===== src/rtl/hid_report_logger.sv =====
// Keyboard-state logger: captures sniffer report changes into a FIFO and streams each one as an 8N1 UART frame.
// Define HID_LOGGER_CHECKSUM_EN to append an XOR checksum byte to every frame.
module hid_report_logger #(
  parameter int CLK_HZ     = 48000000,
  parameter int BAUD       = 115200,
  parameter int FIFO_DEPTH = 16
) (
  input  logic       iCLK,
  input  logic       iRSTN,
  input  logic [7:0] iMODIFIER,
  input  logic [7:0] iKEYCODE,
  input  logic [3:0] iLEDS,
  output logic       oTXD,
  output logic       oBUSY,
  output logic       oOVERFLOW,
  output logic [7:0] oDROP_CNT
);

  localparam int DIV = CLK_HZ / BAUD;
  localparam int AW  = $clog2(FIFO_DEPTH);
  localparam int CW  = (DIV > 1) ? $clog2(DIV) : 1;
  localparam logic [CW-1:0] CNT_MAX = CW'(DIV - 1);
`ifdef HID_LOGGER_CHECKSUM_EN
  localparam logic [1:0] LAST_BYTE = 2'd3;
`else
  localparam logic [1:0] LAST_BYTE = 2'd2;
`endif

  typedef enum logic [1:0] {S_IDLE, S_START, S_DATA, S_STOP} state_e;

  function automatic logic [7:0] frame_byte(input logic [19:0] f, input logic [1:0] idx);
    logic [7:0] b;
    case (idx)
      2'd0:    b = {4'hA, f[19:16]};
      2'd1:    b = f[15:8];
      2'd2:    b = f[7:0];
`ifdef HID_LOGGER_CHECKSUM_EN
      default: b = {4'hA, f[19:16]} ^ f[15:8] ^ f[7:0];
`else
      default: b = 8'h00;
`endif
    endcase
    return b;
  endfunction

  logic [19:0]   cur_q, last_q;
  logic [19:0]   mem_q [FIFO_DEPTH];
  logic [AW:0]   wr_ptr_q, wr_ptr_d, rd_ptr_q, rd_ptr_d;
  state_e        state_q, state_d;
  logic [CW-1:0] cnt_q, cnt_d;
  logic [2:0]    bit_q, bit_d;
  logic [1:0]    byte_q, byte_d;
  logic [19:0]   frame_q, frame_d;
  logic          txd_q, txd_d;
  logic          ovf_q, ovf_d;
  logic [7:0]    drop_q, drop_d;
  logic [7:0]    tx_byte;

  logic empty, full, tick, pop, push_req, push_ok, drop;

  assign empty    = (wr_ptr_q == rd_ptr_q);
  assign full     = (wr_ptr_q[AW] != rd_ptr_q[AW]) && (wr_ptr_q[AW-1:0] == rd_ptr_q[AW-1:0]);
  assign tick     = (cnt_q == CNT_MAX);
  // last_q follows cur_q unconditionally, so a rejected report is lost rather than retried
  assign push_req = (cur_q != last_q);
  assign push_ok  = push_req && (!full || pop);
  assign drop     = push_req && full && !pop;

  always_comb begin
    wr_ptr_d = wr_ptr_q + (AW+1)'(push_ok);
    rd_ptr_d = rd_ptr_q + (AW+1)'(pop);
    ovf_d    = ovf_q | drop;
    drop_d   = (drop && drop_q != 8'hFF) ? drop_q + 8'd1 : drop_q;
  end

  always_comb begin
    state_d = state_q;
    cnt_d   = cnt_q;
    bit_d   = bit_q;
    byte_d  = byte_q;
    frame_d = frame_q;
    pop     = 1'b0;
    if (state_q != S_IDLE) begin
      cnt_d = tick ? '0 : cnt_q + CW'(1);
    end
    case (state_q)
      S_IDLE: begin
        if (!empty) begin
          pop     = 1'b1;
          frame_d = mem_q[rd_ptr_q[AW-1:0]];
          byte_d  = 2'd0;
          cnt_d   = '0;
          state_d = S_START;
        end
      end
      S_START: begin
        if (tick) begin
          bit_d   = 3'd0;
          state_d = S_DATA;
        end
      end
      S_DATA: begin
        if (tick) begin
          if (bit_q == 3'd7) state_d = S_STOP;
          else               bit_d   = bit_q + 3'd1;
        end
      end
      S_STOP: begin
        if (tick) begin
          if (byte_q != LAST_BYTE) begin
            byte_d  = byte_q + 2'd1;
            state_d = S_START;
          end else begin
            state_d = S_IDLE;
          end
        end
      end
      default: state_d = S_IDLE;
    endcase
    // line level is derived from the next state so the pin itself is a flop
    tx_byte = frame_byte(frame_d, byte_d);
    case (state_d)
      S_START: txd_d = 1'b0;
      S_DATA:  txd_d = tx_byte[bit_d];
      default: txd_d = 1'b1;
    endcase
  end

  always_ff @(posedge iCLK or negedge iRSTN) begin
    if (!iRSTN) begin
      cur_q    <= '0;
      last_q   <= '0;
      wr_ptr_q <= '0;
      rd_ptr_q <= '0;
      state_q  <= S_IDLE;
      cnt_q    <= '0;
      bit_q    <= '0;
      byte_q   <= '0;
      txd_q    <= 1'b1;
      ovf_q    <= 1'b0;
      drop_q   <= '0;
    end else begin
      cur_q    <= {iLEDS, iMODIFIER, iKEYCODE};
      last_q   <= cur_q;
      wr_ptr_q <= wr_ptr_d;
      rd_ptr_q <= rd_ptr_d;
      state_q  <= state_d;
      cnt_q    <= cnt_d;
      bit_q    <= bit_d;
      byte_q   <= byte_d;
      txd_q    <= txd_d;
      ovf_q    <= ovf_d;
      drop_q   <= drop_d;
    end
  end

  always_ff @(posedge iCLK) begin
    if (push_ok) mem_q[wr_ptr_q[AW-1:0]] <= cur_q;
    frame_q <= frame_d;
  end

  assign oTXD      = txd_q;
  assign oBUSY     = (state_q != S_IDLE) || !empty;
  assign oOVERFLOW = ovf_q;
  assign oDROP_CNT = drop_q;

endmodule


===== config.mk =====
export PLATFORM = ihp-sg13g2
export DESIGN_NAME = hid_report_logger
export DESIGN_NICKNAME = d
export VERILOG_FILES = /design/src/rtl/hid_report_logger.sv
export SDC_FILE = /design/constraint.sdc
export NUM_CORES = 1
export LEC_CHECK = 0
export ABC_CLOCK_PERIOD_IN_PS = 2300
export BUFFER_PORTS_ARGS = -buffer_cell sg13g2_buf_1
export CAP_MARGIN = 40
export CORE_AREA = 18 18 288 344
export CTS_CLUSTER_DIAMETER = 60
export DETAILED_ROUTE_END_ITERATION = 10
export DIE_AREA = 0 0 306 362
export GPL_TIMING_DRIVEN = 0
export MAX_ROUTING_LAYER = Metal4
export PLACE_DENSITY = 0.64
export SLEW_MARGIN = 10
export SYNTH_ARGS = -nofsm -noshare
export SYNTH_HDL_FRONTEND = slang
export SYNTH_SLANG_ARGS = --single-unit
export TNS_END_PERCENT = 10

===== constraint.sdc =====
create_clock -name iCLK -period 2.3 [get_ports iCLK]
set_input_delay 0.115 -clock iCLK [delete_from_list [all_inputs] [get_ports iCLK]]
set_output_delay 0.115 -clock iCLK [all_outputs]
set_load 0.02 [all_outputs]

## Yosys cells after proc, flatten, opt, wreduce, memory -nomap -nowiden

Memories as Yosys holds them, arrays and structs flattened.
Cells that the tools add are included.

| operators by class | value |
|---|---|
| add/subtract/negate cells | 6 |
| $mul | 0 |
| divide/modulo/power cells | 0 |
| magnitude comparators | 1 |
| equal/unequal tests | 15 |
| shift operators | 0 |
| muxes and demuxes | 29 |
| bitwise logic cells | 1 |
| reductions and logical operators | 13 |

Operators by type and width:

| cell | count |
|---|---|
| 20-bit two-way mux | 2 |
| 9-bit two-way mux | 4 |
| 8-bit one-hot mux with 3 select lines | 1 |
| 20-bit inequality test | 1 |
| 2-bit two-way mux | 8 |
| 5-bit by 1-bit adder with 5-bit output | 2 |
| 9-bit by 1-bit adder with 9-bit output, second input constant | 1 |
| 9-bit equality test, second input constant | 1 |
| 3-bit two-way mux | 3 |
| 8-bit by 1-bit adder with 8-bit output, second input constant | 1 |
| 2-bit equality test, second input constant | 4 |
| 8-bit inequality test, second input constant | 1 |
| 2-bit one-hot mux with 4 select lines | 1 |
| 2-bit by 1-bit equality test with 1-bit output, second input constant | 3 |
| 1-bit two-way mux | 6 |
| 3-bit one-hot mux with 2 select lines | 1 |
| 5-bit equality test | 1 |
| 1-bit logical AND | 5 |
| 4-bit equality test | 1 |
| 2-bit zero test | 2 |
| 3-bit by 4-bit less-than comparator with 1-bit output, second input constant | 1 |
| 2-bit one-hot mux with 2 select lines | 1 |
| 3-bit by 1-bit adder with 3-bit output, second input constant | 1 |
| 1-bit binary-select mux with 3-bit select | 1 |
| other kinds (9) | 12 |

| word-level totals | value |
|---|---|
| register bits after elaboration | 96 |
| latch bits | 0 |
| memory bits (writable) | 320 |
| memory bits (read-only) | 0 |
| output and inout port bits | 11 |
| logic and storage cells | 78 |
| memories | 1 |

Memory list:

| name | depth | bits a word | rd ports | clocked after memory_dff | write ports | RTL line | text |
|---|---|---|---|---|---|---|---|
| mem_q | 16 | 20 | 1 | 0 | 1 | 47 | `logic [19:0] mem_q [FIFO_DEPTH];` |

## Depth between registers and ports, before layout

Gate-level depths: netlist (run 1).

| depth | value |
|---|---|
| word-level depth | 9 |
| depth in mapped cells | 13 |
| gate-level depth less buffers | 10 |

## Worst setup path after synthesis (run 1)

Ideal clock, no wire load.

| timing | value |
|---|---|
| path type | reg-to-reg |
| from | reg rd_ptr_q[2] |
| to | reg frame_q[2] |
| setup time | 122 ps |
| arrival | 1566 ps |
| required time | 2178 ps |
| setup slack | 612 ps |
| stages on the path, launching flop included | 9 |
| period minus slack after synthesis | 1688 ps |
| cell sequence | dfrbpq_1 -> buf_8 -> buf_4 -> buf_4 -> buf_2 -> buf_2 -> mux4_1 -> mux4_1 -> mux2_1 |

| between the ends | value |
|---|---|
| word-level cells in the longest chain between the ends | 3 |
| elaborated cells on any way between the ends | 4 |
| those cells by class | eq/ne: 1; mux: 2; memory: 1 |

Ends and longest elaborated chain:

| what | RTL line | text |
|---|---|---|
| from (decl) | 48 | `logic [AW:0] wr_ptr_q, wr_ptr_d, rd_ptr_q, rd_ptr_d;` |
| from (signal assigned) | 146 | `rd_ptr_q <= rd_ptr_d;` |
| memory 16 x 20 bit / 5-bit equality test (equally long branches) | - |  |
| 20-bit two-way mux (*) | 88 | `if (!empty) begin` |
| 20-bit two-way mux (*) | 86 | `case (state_q)` |
| net frame_d[2] | 53 | `logic [19:0] frame_q, frame_d;` |
| to (signal assigned) | 159 | `frame_q <= frame_d;` |
| to (decl) | 53 |  |

Mark *: on every way through the listed nets, which the timed path passes. The rest lies on a longest branch.
A chain may end at the register's enable or synchronous reset.

## Final worst setup path (run 1)

| timing | value |
|---|---|
| from | reg rd_ptr_q[0] |
| to | reg txd_q, in the netlist oTXD |

| between the ends | value |
|---|---|
| word-level cells in the longest chain between the ends | 8 |
| elaborated cells on any way between the ends | 17 |
| those cells by class | eq/ne: 5; mux: 10; reduce/logical: 1; memory: 1 |

Ends and longest elaborated chain:

| what | RTL line | text |
|---|---|---|
| parallel branches: the longest is 7 deep, another holds memory 16 x 20 bit | - |  |
| 1-bit one-hot mux with 2 select lines (*) | 122 | `case (state_d)` |
| to (signal assigned) | 151 | `txd_q <= txd_d;` |
| to (decl) | 54 | `logic txd_q, txd_d;` |

Every way passes the cells marked *. The select of a mux whose other input is x is not followed.

==> flow_metrics.tcl, run 1 <==
set metrics [dict create \
    outcome "finished clean" \
    ys_seq_area_share_pct 59.1 \
    grt_usage_pct 11.8 \
    cap_violations 0 \
    io_buffers 32 \
    finalPower_mw 26.3 \
    wl_metal3_um 30700 \
    worstMarginPinSlew_ps 558 \
    nFillCells 4748 \
    drc 0 \
    hold_viol 0 \
    multi_input_comb_area_mm2 0.0125 \
    fin_crit_sh_pct 94.1 \
    drive_gt1_share_pct 11.1 \
    synth_area_per_cell_um2 27.1 \
    num_antenna_cells 0 \
    grt_pass1_wl_um 104000 \
    synth_area_mm2 0.0345 \
    grt_max_degree 9 \
    vias 11567 \
    endpoint_kind "flip-flop" \
    antenna_found_initial 1 \
    area_growth_pct 21.1 \
    critical_path.top_delay_family "buffers and inverters" \
    regArea_mm2 0.0204 \
    htree_levels 3 \
    die_w_um 306 \
    cp_common_cell "buf_1" \
    coreArea_mm2 0.0877 \
    clock_sink_count 416 \
    ir_drop_uv 9650 \
    wl_metal4_um 2460 \
    path_max_fanout 8 \
    boundaryPins 33 \
    holdWs_ps 200 \
    drt_iter0_markers 581 \
    critical_path_buf_inv_count 5 \
    n_tap_cell 0 \
    placementRows 86 \
    p_leak_nw 3200 \
    period_minus_slack_ps 2160 \
    cts.clk_slew.worst_paths_ps 30 \
    syn_inst 1273 \
    dp_hpwl_um 54700 \
    final_common_cell "dfrbpq_1" \
    fin_nets 1853 \
    yosys_warnings 1 \
    setup_ws_ps 135 \
    drt-pass1-iter-count 5 \
    die-area_mm2 0.111 \
    powerDensity_mw_per_mm2 630 \
    hp-class "reg -> reg" \
    dp_slack_ps -1420 \
    slew_violations 0 \
    relSlewSlack_pct 77.8 \
    start_util_pct 39.3 \
    rrSetupSlack_ps 140 \
    cts_tree "done" \
    worstPathRequired_ps 2460 \
    rsz0062_at_grt "true" \
    clock_skew_ps 9.90 \
    drt-wirelength-per-cell_um 39.6 \
    clockRootBuffer "buf_16" \
    setup_viol 0 \
    cp_slowest_cell "buf_1" \
    critPathArrivalTime_ps 2320 \
    drv_fanout 0 \
    grt_pass1_vias 12346 \
    setup_tns_ps 0 \
    crit_type "reg -> reg" \
    die_h_um 362 \
    gr-total-overflow 0 \
    synth_cell_types 35 \
    slowest_delay_ps 280 \
    cts_buffers 63 \
    max_freq_mhz 462 \
    synth.ff_latch_count 416 \
    antenna_left 0 \
    wl_um 72700 \
    dpl_cell_area_mm2 0.0379 \
    path_cells "buf_1, buf_4, buf_4, buf_1, buf_1, mux4_1, a22oi_1, a21oi_1, a21oi_1, a221oi_1, nand3_1, o21ai_1, o21ai_1" \
    worst_setup_path_start_kind "flip-flop" \
    finalInstanceArea_mm2 0.0418 \
    gp_routability_congestion 0.567 \
    cts.path.max_buffers 3 \
    final_cell_mix "dfrbpq_1, mux2_1, tiehi, buf_1, mux4_1" \
    vias_per_cell 6.30 \
    metal2Wirelength_um 39600 \
    clk_latency_ps 290 \
]
-- worst reg2reg max path, stage by stage, from the launching register on --
cell and delay, ps:
dfrbpq_1 170, buf_1 100, buf_4 120, buf_4 140, buf_1 170, buf_1 280
mux4_1 230, a22oi_1 240, a21oi_1 130, a21oi_1 130, a221oi_1 100, nand3_1 70
o21ai_1 60, o21ai_1 100
-- logic make-up after synthesis --
| kind of cell | Yosys count | share of synthesized area [%] |
|---|---|---|
| muxes | 429 | 27.7 |
| DFF | 416 | 59.1 |
| and+or+nand+nor | 158 | 4.13 |
| buffers and inverters | 142 | 4.78 |
| AOI/OAI and AO/OA | 83 | 2.50 |
| xor gates and xnor gates | 44 | 1.85 |
| other | 1 | 0.0210 |
-- cell usage after synthesis (all sizes together) --
cell type    n  share of area [%]
or3          3               0.11
nor2        24               0.52
a221oi       7               0.29
nand3b       5               0.18
nor2b       11               0.29
a21o         9               0.33
o21ai       36               0.95
a21oi       16               0.45
a22oi       15               0.47
mux4        88                9.7
nand2b      11               0.29
tiehi        1              0.021
nor3         6               0.18
mux2       341                 18
inv         15               0.24
and4         1              0.042
buf        127                4.5
dfrbpq     416                 59
nand2       39               0.82
xnor2       27                1.1
and2        10               0.26
nand4        7               0.22
and3         7               0.26
nor4         6               0.22
xor2        17               0.72
nand3       24               0.63
or2          4               0.11
-- layer usage --
metal	vias to the layer above	share of wire, %	global-route usage [%]
Metal4	0	3.4	0.484
Metal2	5506	54	21.4
Metal5	-	0	-
Metal1	5833	-	-
Metal3	228	42	13.0
-- report_power, final --
part | internal (mW) | total, mW | switching [mW]
logic | 3.22 | 5.11 | 1.89
clock network | 4.21 | 6.38 | 2.17
registers | 13.8 | 14.8 | 1.01
-- registers in the layout, indices dropped and copies added (netlist names) --
register	cells
mem_q	320
state_q	2
byte_q	2
oTXD	1
rd_ptr_q	5
oDROP_CNT	8
frame_q	20
cnt_q	9
cur_q	20
oOVERFLOW	1
bit_q	3
last_q	20
wr_ptr_q	5
-- per-stage QoR --
stage / instances / util (%)
finish: 1837 / 47.6
global route: 1837 / 47.6
CTS: 1837 / 47.4
detailed placement: 1742 / 43.2
global placement: 1644 / 42.4
floorplan: 1612 / -
-- cell type report --
class	count	share of cell area [%]
Sequential cell	416	48.8
Buffer	127	3.80
Clock buffer	67	7.22
Inverter	15	0.200
Timing Repair Buffer	154	4.12
Clock inverter	4	0.0652
Tie cell	340	5.91
Multi-Input combinational cell	714	29.9
-- path summary, 6_finish.rpt --
kind,to,startpoint,cells past startpoint
worst max-delay path,oTXD,rd_ptr_q[0],13
worst min-delay path,last_q[7],cur_q[7],0
worst max register to register,oTXD,rd_ptr_q[0],13
worst min register to register,last_q[7],cur_q[7],0
max in group asynchronous,state_q[1],iRSTN,5
min in group asynchronous,cur_q[18],iRSTN,3
-- what timing repair did --
| action | CTS | global route |
|---|---|---|
| setup buffers | 4 | 0 |
| hold buffers | 20 | 0 |
| pin swaps | 3 | 3 |
| setup endpoints to repair | 346 | 262 |
| endpoints found under the hold margin | 20 | 0 |
| gates resized for setup | 82 | 30 |
No activity file was read; power rests on OpenSTA's default activity.
==> run 2: changes to the inputs <==
--- a/config.mk
+++ b/config.mk
@@ -5,16 +5,17 @@
 export SDC_FILE = /design/constraint.sdc
 export NUM_CORES = 1
 export LEC_CHECK = 0
+export ABC_AREA = 1
 export ABC_CLOCK_PERIOD_IN_PS = 2300
 export BUFFER_PORTS_ARGS = -buffer_cell sg13g2_buf_1
 export CAP_MARGIN = 40
-export CORE_AREA = 18 18 288 344
+export CORE_AREA = 18 18 295 354
 export CTS_CLUSTER_DIAMETER = 60
 export DETAILED_ROUTE_END_ITERATION = 10
-export DIE_AREA = 0 0 306 362
+export DIE_AREA = 0 0 313 372
 export GPL_TIMING_DRIVEN = 0
 export MAX_ROUTING_LAYER = Metal4
-export PLACE_DENSITY = 0.64
+export PLACE_DENSITY = 0.63
 export SLEW_MARGIN = 10
 export SYNTH_ARGS = -nofsm -noshare
 export SYNTH_HDL_FRONTEND = slang
==> run 2 against run 1 <==
Compared with the run above:
- setup slack worse by 95 ps
- synthesized area up 6.0%
- non-clock buffer count is 126 higher
- sequential share of layout area fell by 3.1 points
- register-to-register slack worse by 95 ps
- maximum frequency shrank 4.2%
- routed wire length rose by 46%
- final cell count up 58%
- sequential power about the same
- clock power barely moved
- final area increased by 6.7%
- critical path type unchanged
- highest routed layer unchanged
==> flow_metrics.tcl, run 2 <==
set metrics [dict create \
    outcome "finished clean" \
    synth_area_leader_cell "dfrbpq_1" \
    largest_reg_flops 320 \
    switching_share_pct 23.1 \
    worstMarginPinSlew_ps 454 \
    drv_fanout 0 \
    coreArea_mm2 0.0920 \
    cap_violations 0 \
    gr-total-overflow 0 \
    cp_slowest_cell "nand3_1" \
    cts.clk_slew.worst_paths_ps 20 \
    final_common_cell "nand2_1" \
    synth_area_per_cell_um2 16.2 \
    yosysMostFrequentCell "nand2_1" \
    synth.ff_latch_count 416 \
    critPathArrivalTime_ps 2440 \
    grt_pass1_vias 17369 \
    drt_iter0_markers 1557 \
    relSlewSlack_pct 81.9 \
    antenna_left 0 \
    drc 0 \
    slew_violations 0 \
    clock_sink_count 416 \
    clockRootBuffer "buf_16" \
    cts.path.max_buffers 3 \
    die-area_mm2 0.116 \
    rsz0062_at_grt "true" \
    path_cells "buf_8, buf_4, buf_4, buf_2, buf_2, a21oi_1, nand2_1, nand3_1, nand3_1, nand3_1, nand2_1, nor2_2, nor2_1, nand2_2, nand3_1, nand2_1, nand2_2, nand3_1, nand2_2" \
    cts_tree "done" \
    hold_viol 0 \
    ir_drop_uv 18500 \
    critical_path_buf_inv_count 5 \
    endpoint_kind "flip-flop" \
    fin_crit_sh_pct 98.3 \
    start_util_pct 39.8 \
    die_w_um 313 \
    dpl_cell_area_mm2 0.0405 \
    die_h_um 372 \
    worstPathRequired_ps 2480 \
    dp_hpwl_um 82200 \
    clock_power_share_pct 24.4 \
    synth_cell_types 29 \
    drive_gt1_share_pct 10.5 \
    critical_path.top_delay_family "simple AND/OR/NAND/NOR gates" \
    num_antenna_cells 0 \
    syn_inst 2263 \
    placementRows 88 \
    final_cell_mix "nand2_1, dfrbpq_1, o21ai_1, tiehi, nand3_1" \
    gp_routability_congestion 0.663 \
    synth_area_leaders "dfrbpq_1, nand2_1, o21ai_1, nand3_1, nand2b_1" \
    holdWs_ps 225 \
    boundaryPins 33 \
    setup_viol 0 \
    p_seq_share_pct 56.3 \
    internal-power_mw 20.2 \
    cp_common_cell "nand3_1" \
    slowest_delay_ps 290 \
    cts_buffers 63 \
    grt_max_degree 9 \
    vias 17946 \
    area_growth_pct 21.9 \
    power_switching_mw 6.07 \
    wl_um 106000 \
    htree_levels 3 \
    post-route-util_pct 48.4 \
    synth_area_mm2 0.0366 \
    netlist.area_leader.share_pct 55.7 \
    drt-pass1-iter-count 5 \
    p_leak_nw 3230 \
    p_comb_share_pct 19.3 \
    synth_ff_type "dfrbpq_1" \
    fin_nets 2909 \
    clk_latency_ps 300 \
    io_buffers 32 \
    hp-class "reg -> reg" \
    finalInstanceArea_mm2 0.0446 \
    antenna_found_initial 0 \
    path_max_fanout 8 \
    yosys_warnings 1 \
    vias_per_cell 6.19 \
    netlist_top_cells_count "nand2_1, dfrbpq_1, o21ai_1" \
    grt_pass1_wl_um 147000 \
    powerDensity_mw_per_mm2 589 \
    n_tap_cell 0 \
    period_minus_slack_ps 2260 \
    ys_seq_area_share_pct 55.7 \
    grt_usage_pct 16.2 \
    max_freq_mhz 443 \
    crit_type "reg -> reg" \
    worst_setup_path_start_kind "flip-flop" \
    drt-wirelength-per-cell_um 36.6 \
    clock_skew_ps 7.33 \
]
==> run 2: cell types whose count changed in the layout (fill, tap and decap cells not counted), moves of 126 or more <==
cell,delta
mux2_1,-341
o21ai_1,+308
nand3_1,+229
nand2b_1,+208
nand2_1,+399
inv_1,+126
==> run 2: logic make-up (layout without fill, tap and decap cells) <==
kind of cell	count (synthesis)	count (layout)	share of synthesized area, %
compound gates	387	387	9.64
xor+xnor	41	41	1.63
buf+inv	326	622	7.94
flops	416	416	55.7
other cells	1	340	0.0198
simple gates	1092	1092	25.0
==> run 2: power groups by stage <==
stage | clock [mW] | sequential (mW) | combinational [mW]
5_1_grt | 6.65 | 14.9 | 5.59
6_report | 6.40 | 14.8 | 5.07
4_1_cts | 6.39 | 14.8 | 4.95
3_3_place_gp | 0 | 14.8 | 4.53
2_1_floorplan | 0 | 14.5 | 3.58
3_5_place_dp | 0 | 14.8 | 4.89
==> run 2: final timing paths <==
check                       startpoint           end  slack (ps)  cells after the start
setup / recovery           rd_ptr_q[2]          oTXD          40                     19
hold / removal                cur_q[0]     last_q[0]         220                      0
setup reg to reg           rd_ptr_q[2]          oTXD          40                     19
hold reg to reg               cur_q[0]     last_q[0]         220                      0
max in group asynchronous        iRSTN    last_q[17]        1270                      5
min in group asynchronous        iRSTN  oDROP_CNT[3]         250                      2
==> run 2: per-layer routing <==
metal	vias up	routed length (µm)	GRT usage (%)
Metal4	0	12900	2.93
Metal3	1042	43500	17.4
Metal5	-	0	-
Metal2	8287	49500	27.7
Metal1	8617	-	-
==> run 2: per-stage QoR <==
stage	setup slack [ps]	total power, mW	std cells	TNS (ps)
4_1_cts	-41.0	26.1	2897	-41.0
2_1_floorplan	857	18.0	2602	0
3_5_place_dp	-845	19.7	2801	-4390
3_3_place_gp	50.6	19.3	2634	0
6_report	40.2	26.2	2898	0
5_1_grt	-65.2	27.2	2898	-65.2
==> run 2: worst register-to-register path, stage by stage (launching register included) <==
cell and delay, ps:
dfrbpq_1 180, buf_8 100, buf_4 100, buf_4 120, buf_2 130, buf_2 220, a21oi_1 110, nand2_1 40
nand3_1 100, nand3_1 110, nand3_1 290, nand2_1 150, nor2_2 50, nor2_1 80, nand2_2 60, nand3_1 50
nand2_1 90, nand2_2 40, nand3_1 100, nand2_2 40
==> run 2: final cells by class <==
| cell class | count | area [µm²] |
|---|---|---|
| fill | 5397 | 47400 |
| sequential | 416 | 20400 |
| multi-input combinational | 1520 | 13300 |
| clock buffer | 66 | 2970 |
| tie | 340 | 2470 |
| timing repair buffer | 220 | 2320 |
| buffer | 187 | 2290 |
| inverter | 139 | 769 |
| clock inverter | 10 | 59.9 |
==> run 2: what timing repair did <==
item,4_1_cts,5_1_grt
pin swaps,6,12
gates resized for setup,85,57
hold buffers,20,0
setup buffers,0,1
setup endpoints to repair,19,34
endpoints found under the hold margin,20,0
==> run 3: changes to the inputs <==
--- a/config.mk
+++ b/config.mk
@@ -14,7 +14,6 @@
 export DETAILED_ROUTE_END_ITERATION = 10
 export DIE_AREA = 0 0 313 372
 export GPL_TIMING_DRIVEN = 0
-export MAX_ROUTING_LAYER = Metal4
 export PLACE_DENSITY = 0.63
 export SLEW_MARGIN = 10
 export SYNTH_ARGS = -nofsm -noshare
==> run 3 against run 2 <==
Compared with the run above:
- combinational power is essentially flat
- maximum frequency up 1.8%
- first-iteration DRC count increased by 8.2%
- sequential share of layout area barely moved
- critical path type unchanged
==> flow_metrics.tcl, run 3 (synthesis results as in run 2) <==
set metrics [dict create \
    outcome "finished clean" \
    p_leak_nw 3230 \
    grt_max_degree 9 \
    cts_tree "done" \
    rsz0062_at_grt "true" \
    die_w_um 313 \
    htree_levels 3 \
    area_growth_pct 21.9 \
    endpoint_kind "flip-flop" \
    placementRows 88 \
    vias_per_cell 6.20 \
    powerDensity_mw_per_mm2 589 \
    die_h_um 372 \
    slew_violations 0 \
    clk_latency_ps 290 \
    setup_ws_ps 80.9 \
    setup_viol 0 \
    cts_buffers 63 \
    worst_setup_path_start_kind "flip-flop" \
    grt_usage_pct 11.7 \
    worstMarginPinSlew_ps 440 \
    relSlewSlack_pct 82.5 \
    final_common_cell "nand2_1" \
    cp_slowest_cell "nand3_1" \
    antenna_left 0 \
    critical_path.top_delay_family "simple AND/OR/NAND/NOR gates" \
    drt_iter0_markers 1684 \
    hold_viol 0 \
    wl_um 106000 \
    path_max_fanout 8 \
    cap_violations 0 \
    slowest_delay_ps 400 \
    ir_drop_uv 18600 \
    grt_pass1_vias 17235 \
    cp_common_cell "nand3_1" \
    final_cell_mix "nand2_1, dfrbpq_1, o21ai_1, tiehi, nand3_1" \
    die-area_mm2 0.116 \
    dpl_cell_area_mm2 0.0405 \
    critical_path_buf_inv_count 5 \
    clockRootBuffer "buf_16" \
    fin_crit_sh_pct 96.5 \
    path_cells "buf_2, nor2_1, buf_2, inv_1, a21oi_2, buf_4, buf_1, nand3_1, nand2_1, nand2_1, nand3_1, nand3_1, nand3_1, nand3_1, nand2_2" \
    drc 0 \
    post-route-util_pct 48.5 \
    critPathArrivalTime_ps 2390 \
    n_tap_cell 0 \
    drt-pass1-iter-count 5 \
    largest_reg_flops 320 \
    finalPower_mw 26.2 \
    cts.path.max_buffers 3 \
    dp_slack_ps -845 \
    worstPathRequired_ps 2480 \
    dp_hpwl_um 82200 \
    start_util_pct 39.8 \
    drt-wirelength-per-cell_um 36.5 \
    coreArea_mm2 0.0920 \
    crit_type "reg -> reg" \
    clock_sink_count 416 \
    num_antenna_cells 0 \
    grt_pass1_wl_um 147000 \
    gr-total-overflow 0 \
    finalInstanceArea_mm2 0.0446 \
    cts.clk_slew.worst_paths_ps 20 \
    gp_routability_congestion 0.534 \
    antenna_found_initial 0 \
    io_buffers 32 \
    hp-class "reg -> reg" \
    drv_fanout 0 \
    boundaryPins 33 \
    vias 17956 \
    clock_skew_ps 5.25 \
    fin_nets 2909 \
    max_freq_mhz 451 \
    period_minus_slack_ps 2220 \
    drive_gt1_share_pct 10.5 \
]
-- run 3: cell type report --
cell class,instances,area [µm²]
repair buffers,220,2330
tie cells,340,2470
clock buffers,66,2970
fillers,5398,47400
plain buffers,187,2290
flip-flops and latches,416,20400
clock inverters,10,59.9
multi-input cells,1520,13300
inverters,139,769
-- run 3: worst reg2reg max path: stages, from the launching register on --
cell	delay [ps]
dfrbpq_1	160
buf_2	90
nor2_1	60
buf_2	140
inv_1	140
a21oi_2	170
buf_4	160
buf_1	280
nand3_1	410
nand2_1	110
nand2_1	80
nand3_1	50
nand3_1	80
nand3_1	60
nand3_1	90
nand2_2	40
-- run 3: final timing paths --
check                      slack [ps]  cells past startpoint            to        from
setup reg to reg                   80                     15          oTXD  state_q[1]
setup / recovery                   80                     15          oTXD  state_q[1]
min in group asynchronous         260                      2  oDROP_CNT[3]       iRSTN
hold reg to reg                   230                      0     last_q[0]    cur_q[0]
hold / removal                    230                      0     last_q[0]    cur_q[0]
max in group asynchronous        1270                      5    last_q[17]       iRSTN
-- run 3: timing repair --
| action | CTS | global route |
|---|---|---|
| hold buffers | 20 | 0 |
| hold endpoints to repair | 20 | 0 |
| pin swaps | 6 | 12 |
| setup buffers | 0 | 1 |
| endpoints found under the setup margin | 19 | 34 |
| resized for setup | 85 | 57 |
-- run 3: metal layers --
metal | wire, µm | global-route usage [%]
Metal2 | 48100 | 28.0
Metal4 | 14100 | 2.71
Metal5 | 534 | 0.0323
Metal3 | 42900 | 17.4
-- run 3: where the power goes --
| part | internal (mW) | switching [mW] | total (mW) |
|---|---|---|---|
| Sequential | 13.8 | 1.01 | 14.8 |
| Combinational | 2.25 | 2.82 | 5.07 |
| Clock | 4.15 | 2.25 | 6.40 |
-- run 3: per-stage QoR --
step | instances | setup TNS, ps | hold WS (ps)
floorplan | 2602 | 0 | 147
global placement | 2634 | 0 | 200
detailed placement | 2801 | -4390 | 199
CTS | 2897 | -41.0 | 220
global route | 2898 | -65.3 | 225
finish | 2898 | 0 | 227
